[src/rtl/keypad_pkg.sv]
// Shared types, key map and helpers for the 4x4 keypad scan controller.
package keypad_pkg;

  typedef enum logic [1:0] {
    SCAN     = 2'd0,
    DEBOUNCE = 2'd1,
    HELD     = 2'd2,
    RELEASE  = 2'd3
  } scan_state_t;

  // Result of decoding a 4-bit vector that is expected to be one-hot.
  typedef struct packed {
    logic       valid;
    logic [1:0] idx;
  } oh_t;

  // Hex code per [row][column]; '*' maps to E and '#' maps to F.
  localparam logic [3:0] KEYMAP [4][4] = '{
    '{4'h1, 4'h2, 4'h3, 4'hA},
    '{4'h4, 4'h5, 4'h6, 4'hB},
    '{4'h7, 4'h8, 4'h9, 4'hC},
    '{4'hE, 4'h0, 4'hF, 4'hD}
  };

  // Index of the single set bit; valid is low for zero or multiple bits.
  function automatic oh_t onehot_idx(input logic [3:0] v);
    oh_t res;
    res.valid = 1'b1;
    res.idx   = 2'd0;
    case (v)
      4'b0001: res.idx = 2'd0;
      4'b0010: res.idx = 2'd1;
      4'b0100: res.idx = 2'd2;
      4'b1000: res.idx = 2'd3;
      default: res.valid = 1'b0;
    endcase
    return res;
  endfunction

endpackage

[src/rtl/keypad_scan_ctrl_col_sync.sv]
// Two-flop synchronizer for the raw active-low keypad columns.
module col_sync (
  input  logic       clk,
  input  logic       reset,
  input  logic [3:0] col_n,
  output logic [3:0] col_s
);

  logic [3:0] meta;

  // Idle (all released) is all-ones, so that is the reset value of both stages.
  always_ff @(posedge clk or negedge reset) begin
    if (!reset) begin
      meta  <= 4'b1111;
      col_s <= 4'b1111;
    end else begin
      meta  <= col_n;
      col_s <= meta;
    end
  end

endmodule

[src/rtl/keypad_scan_ctrl.sv]
// Row-scan sequencer with press/release debounce; one event per physical press.
module keypad_scan_ctrl
  import keypad_pkg::*;
#(
  parameter int unsigned DWELL           = 3,
  parameter int unsigned DEBOUNCE_CYCLES = 4
) (
  input  logic       clk,
  input  logic       reset,
  input  logic [3:0] col_n,
  output logic [3:0] rows,
  output logic       key_valid,
  output logic [3:0] key_code,
  output logic       key_held,
  output logic [1:0] state
);

  localparam int unsigned DW = $clog2(DWELL);
  localparam int unsigned CW = $clog2(DEBOUNCE_CYCLES + 1);
  localparam logic [DW-1:0] DWELL_LAST = DW'(DWELL - 1);
  localparam logic [CW-1:0] DEB_MAX    = CW'(DEBOUNCE_CYCLES);

  scan_state_t   cur_state, nxt_state;
  logic [3:0]    col_s;
  logic [3:0]    act;
  logic [1:0]    row_idx, row_idx_nxt;
  logic [1:0]    c_idx, c_idx_nxt;
  logic [DW-1:0] dwell, dwell_nxt;
  logic [CW-1:0] cnt, cnt_nxt, cnt_inc;
  logic [3:0]    rows_nxt;
  logic          valid_nxt;
  logic [3:0]    code_nxt;
  logic          held_nxt;
  logic [3:0]    col_mask;
  oh_t           sel;

  col_sync u_col_sync (
    .clk   (clk),
    .reset (reset),
    .col_n (col_n),
    .col_s (col_s)
  );

  assign act   = ~col_s;
  assign state = cur_state;

  // State, counters and registered outputs.
  always_ff @(posedge clk or negedge reset) begin
    if (!reset) begin
      cur_state <= SCAN;
      rows      <= 4'b0001;
      row_idx   <= 2'd0;
      c_idx     <= 2'd0;
      dwell     <= '0;
      cnt       <= '0;
      key_valid <= 1'b0;
      key_code  <= 4'h0;
      key_held  <= 1'b0;
    end else begin
      cur_state <= nxt_state;
      rows      <= rows_nxt;
      row_idx   <= row_idx_nxt;
      c_idx     <= c_idx_nxt;
      dwell     <= dwell_nxt;
      cnt       <= cnt_nxt;
      key_valid <= valid_nxt;
      key_code  <= code_nxt;
      key_held  <= held_nxt;
    end
  end

  // Next-state and next-output decode; rows stay frozen outside SCAN.
  always_comb begin
    nxt_state   = cur_state;
    rows_nxt    = rows;
    row_idx_nxt = row_idx;
    c_idx_nxt   = c_idx;
    dwell_nxt   = dwell;
    cnt_nxt     = cnt;
    valid_nxt   = 1'b0;
    code_nxt    = key_code;
    held_nxt    = key_held;
    sel         = onehot_idx(act);
    col_mask    = 4'b0001 << c_idx;
    cnt_inc     = (cnt == DEB_MAX) ? cnt : cnt + CW'(1);

    case (cur_state)
      SCAN: begin
        if (dwell == DWELL_LAST) begin
          dwell_nxt = '0;
          if (sel.valid) begin
            c_idx_nxt = sel.idx;
            cnt_nxt   = '0;
            nxt_state = DEBOUNCE;
          end else begin
            rows_nxt    = {rows[2:0], rows[3]};
            row_idx_nxt = row_idx + 2'd1;
          end
        end else begin
          dwell_nxt = dwell + DW'(1);
        end
      end

      DEBOUNCE: begin
        if (act == col_mask) begin
          cnt_nxt = cnt_inc;
          if (cnt_inc == DEB_MAX) begin
            valid_nxt = 1'b1;
            code_nxt  = KEYMAP[row_idx][c_idx];
            held_nxt  = 1'b1;
            cnt_nxt   = '0;
            nxt_state = HELD;
          end
        end else begin
          rows_nxt    = {rows[2:0], rows[3]};
          row_idx_nxt = row_idx + 2'd1;
          dwell_nxt   = '0;
          cnt_nxt     = '0;
          nxt_state   = SCAN;
        end
      end

      HELD: begin
        if (!act[c_idx]) begin
          cnt_nxt   = '0;
          nxt_state = RELEASE;
        end
      end

      RELEASE: begin
        if (act == 4'b0000) begin
          cnt_nxt = cnt_inc;
          if (cnt_inc == DEB_MAX) begin
            held_nxt    = 1'b0;
            rows_nxt    = {rows[2:0], rows[3]};
            row_idx_nxt = row_idx + 2'd1;
            dwell_nxt   = '0;
            cnt_nxt     = '0;
            nxt_state   = SCAN;
          end
        end else begin
          cnt_nxt = '0;
        end
      end

      default: nxt_state = SCAN;
    endcase
  end

endmodule

[config.mk]
export PLATFORM = ihp-sg13g2
export DESIGN_NAME = keypad_scan_ctrl
export DESIGN_NICKNAME = d
export VERILOG_FILES = /design/src/rtl/keypad_pkg.sv /design/src/rtl/keypad_scan_ctrl_col_sync.sv /design/src/rtl/keypad_scan_ctrl.sv
export SDC_FILE = /design/constraint.sdc
export NUM_CORES = 1
export LEC_CHECK = 0
export BUFFER_PORTS_ARGS = -buffer_cell sg13g2_buf_2
export CORE_MARGIN = 22
export CORE_UTILIZATION = 40
export CTS_CLUSTER_DIAMETER = 30
export DETAILED_ROUTE_END_ITERATION = 12
export PLACE_DENSITY_LB_ADDON = 0.25
export SETUP_SLACK_MARGIN = 0.2
export SLEW_MARGIN = 0
export SYNTH_ARGS = -nofsm -noshare
export SYNTH_HDL_FRONTEND = slang
export SYNTH_HIERARCHICAL = 1
export SYNTH_SLANG_ARGS = --single-unit
[constraint.sdc]
create_clock -name clk -period 2 [get_ports clk]
set_input_delay 0.3 -clock clk [delete_from_list [all_inputs] [get_ports clk]]
set_output_delay 0.3 -clock clk [all_outputs]
set_load 0.02 [all_outputs]
==> results_dict.tcl <==
set metrics [dict create \
    r2r.worst_path.cells 5 \
    finalCritPeriodShare_pct 74.4 \
    syn-num-nets 158 \
    cp_data_arrival_time_ns 1.59 \
    synth-xor-area-share_pct 3.22 \
    vias 1117 \
    yosys-top-cells-area "dfrbpq_1, mux2_1, o21ai_1" \
    finClkSkew_ns 0.00299 \
    outcome "finished clean" \
    drt_iter0_drc 57 \
    drv_fanout 0 \
    slew_headroom_pct 87.0 \
    cts_setup_buffers 0 \
    grt_overflow 0 \
    cts_buffer_depth 2 \
    grt_pass1_vias 1131 \
    ys_warn_count 4 \
    hold_buffers 0 \
    yosys.area.top_type "dfrbpq_1" \
    worst_pin_slew_ns 0.325 \
    gp_congestion 0.471 \
    clk_pin_slew_ns 0.04 \
    antenna_found_initial 0 \
    yosys.area_share.simple_pct 14.7 \
    drc 0 \
    tapCellCount 0 \
    synth-compound-area-share_pct 13.8 \
    antenna_cells 0 \
    htreeDepth 3 \
    die_h_um 126 \
    slew_violations 0 \
    cap_violations 0 \
    syn_area_mm2 0.00271 \
    fmax_ghz 0.672 \
    dieArea_mm2 0.0159 \
    routedLengthmetal2_um 2310 \
    final_cell_count_no_fill 184 \
    dp_cells 172 \
    final_core_util_pct 45.9 \
    cp_max_fo 7 \
    hpwl_um 3130 \
    core_mm2 0.00652 \
    yosys.area.top_type_share_pct 52.5 \
    drive_gt1_share_pct 21.2 \
    synth_cell_types 30 \
    antenna_left 0 \
    grt_max_degree 9 \
    min_period_ns 1.49 \
    muxShareOfSynthArea_pct 8.12 \
    grt_first_pass_wirelength_um 6760 \
    cellPowerDensity_mw_per_mm2 608 \
    insertion_delay_ns 0.22 \
    end_kind "register" \
    first_pass_iters 4 \
    setup_viol 0 \
    pre_cts_ws_ns 0.518 \
    grt_use_total_pct 3.93 \
    fin_ws_ns 0.511 \
    syn_to_final_growth_pct 10.6 \
    seq_area_frac_synth_pct 52.5 \
    ctsResizeCount 0 \
    die_x_um 126 \
    final.fill_count 392 \
    fin_area_mm2 0.00299 \
    cts.sinks 29 \
    placed_area_mm2 0.00284 \
    routed_wl_um 4050 \
    routedWlPerCell_um 22.0 \
    ir_drop_mv 3.81 \
    cts_root_buf "buf_4" \
    p_leak_nw 235 \
    holdWs_ns 0.188 \
    hp-class "input pin to register" \
    final_nets 189 \
    ys_top_cells_by_count "dfrbpq_1, o21ai_1, inv_1" \
    placementRows 21 \
    wl_metal3_um 1600 \
    cp_data_required_time_ns 2.10 \
    rsz0062_at_grt "false" \
    cts_tree "done" \
    report.final.hold_viol_count 0 \
    cts_made_buffers 9 \
    io_pins 18 \
    synthCells 152 \
    port_buffers 17 \
    fin_setup_tns_ns 0 \
    holdPathStages 2 \
    crit_path_start_kind "register" \
    vias_per_cell 6.07 \
    metal4_length_um 129 \
    syn_avg_cell_area_um2 17.8 \
    synth_comb_area_leader "simple AND/OR/NAND/NOR gates" \
    finalPower_mw 1.82 \
    synth.most_common_cell "dfrbpq_1" \
    yosys_most_used_dff "dfrbpq_1" \
    crit_type "register to register" \
    ys_seq_elements 29 \
    start_util_pct 41.5 \
]
cell families (layout without fill, tap and decap cells):
kind of cell / count (synthesis) / after routing
buf+inv: 26 / 58
xor+xnor: 6 / 6
flops: 29 / 29
mux: 11 / 11
simple gates: 43 / 43
compound gates: 37 / 37
flip-flops by register name (all words and copies together) (netlist names):
signal / cells
c_idx: 2
cnt: 3
dwell: 2
key_code: 4
key_held: 1
key_valid: 1
row_idx: 2
rows: 4
state: 2
u_col_sync/col_s: 4
u_col_sync/meta: 4
cell type report:
cell class / count / area (um^2) / area share [%]
clock buffers: 9 / 131 / 4.37
clock inverters: 3 / 16.3 / 0.546
inverters: 21 / 134 / 4.49
multi-input cells: 97 / 1080 / 36.0
flip-flops and latches: 29 / 1420 / 47.5
repair buffers: 25 / 212 / 7.10
power by group:
part | switching [mW] | internal (mW)
sequential | 0.0758 | 0.948
combinational | 0.265 | 0.228
clock | 0.134 | 0.168
total | 0.475 | 1.34
worst paths after layout:
kind	startpoint	endpoint	slack (ns)
max	c_idx[1]$_DFFE_PN0P_	key_code[1]$_DFFE_PN0P_	0.51
min	col_n[1]	u_col_sync/meta[1]$_DFF_PN1_	0.19
max reg2reg	c_idx[1]$_DFFE_PN0P_	key_code[1]$_DFFE_PN0P_	0.51
min reg2reg	u_col_sync/meta[1]$_DFF_PN1_	u_col_sync/col_s[1]$_DFF_PN1_	0.19
max in group asynchronous	reset	u_col_sync/meta[2]$_DFF_PN1_	1.21
min in group asynchronous	reset	dwell[0]$_DFFE_PN0P_	0.29
per-layer routing:
metal	GRT usage (%)	part of all wire [%]
Metal2	10.7	57
Metal3	5.65	40
Metal4	0	3.2
Metal5	0	0
worst max-delay path, cell delays in order, from the launching register on:
cell	delay, ns
dfrbpq_1	0.23
buf_1	0.20
a21oi_1	0.12
nor4_2	0.24
nand3_1	0.37
mux2_1	0.20
layout by cell type (no fill, tap or decap), types with 3 or more instances in the layout:
cell	count
inv_1	15
buf_4	9
dfrbpq_1	29
a22oi_1	8
inv_2	8
a21oi_1	6
nor2_1	5
mux2_1	10
o21ai_1	18
nand2b_1	4
buf_1	8
xor2_1	4
nand3_1	4
a221oi_1	3
nor2b_1	4
nor3_1	4
nand2_1	9
or2_1	3
buf_2	17
No activity file was read; power rests on OpenSTA's default activity.
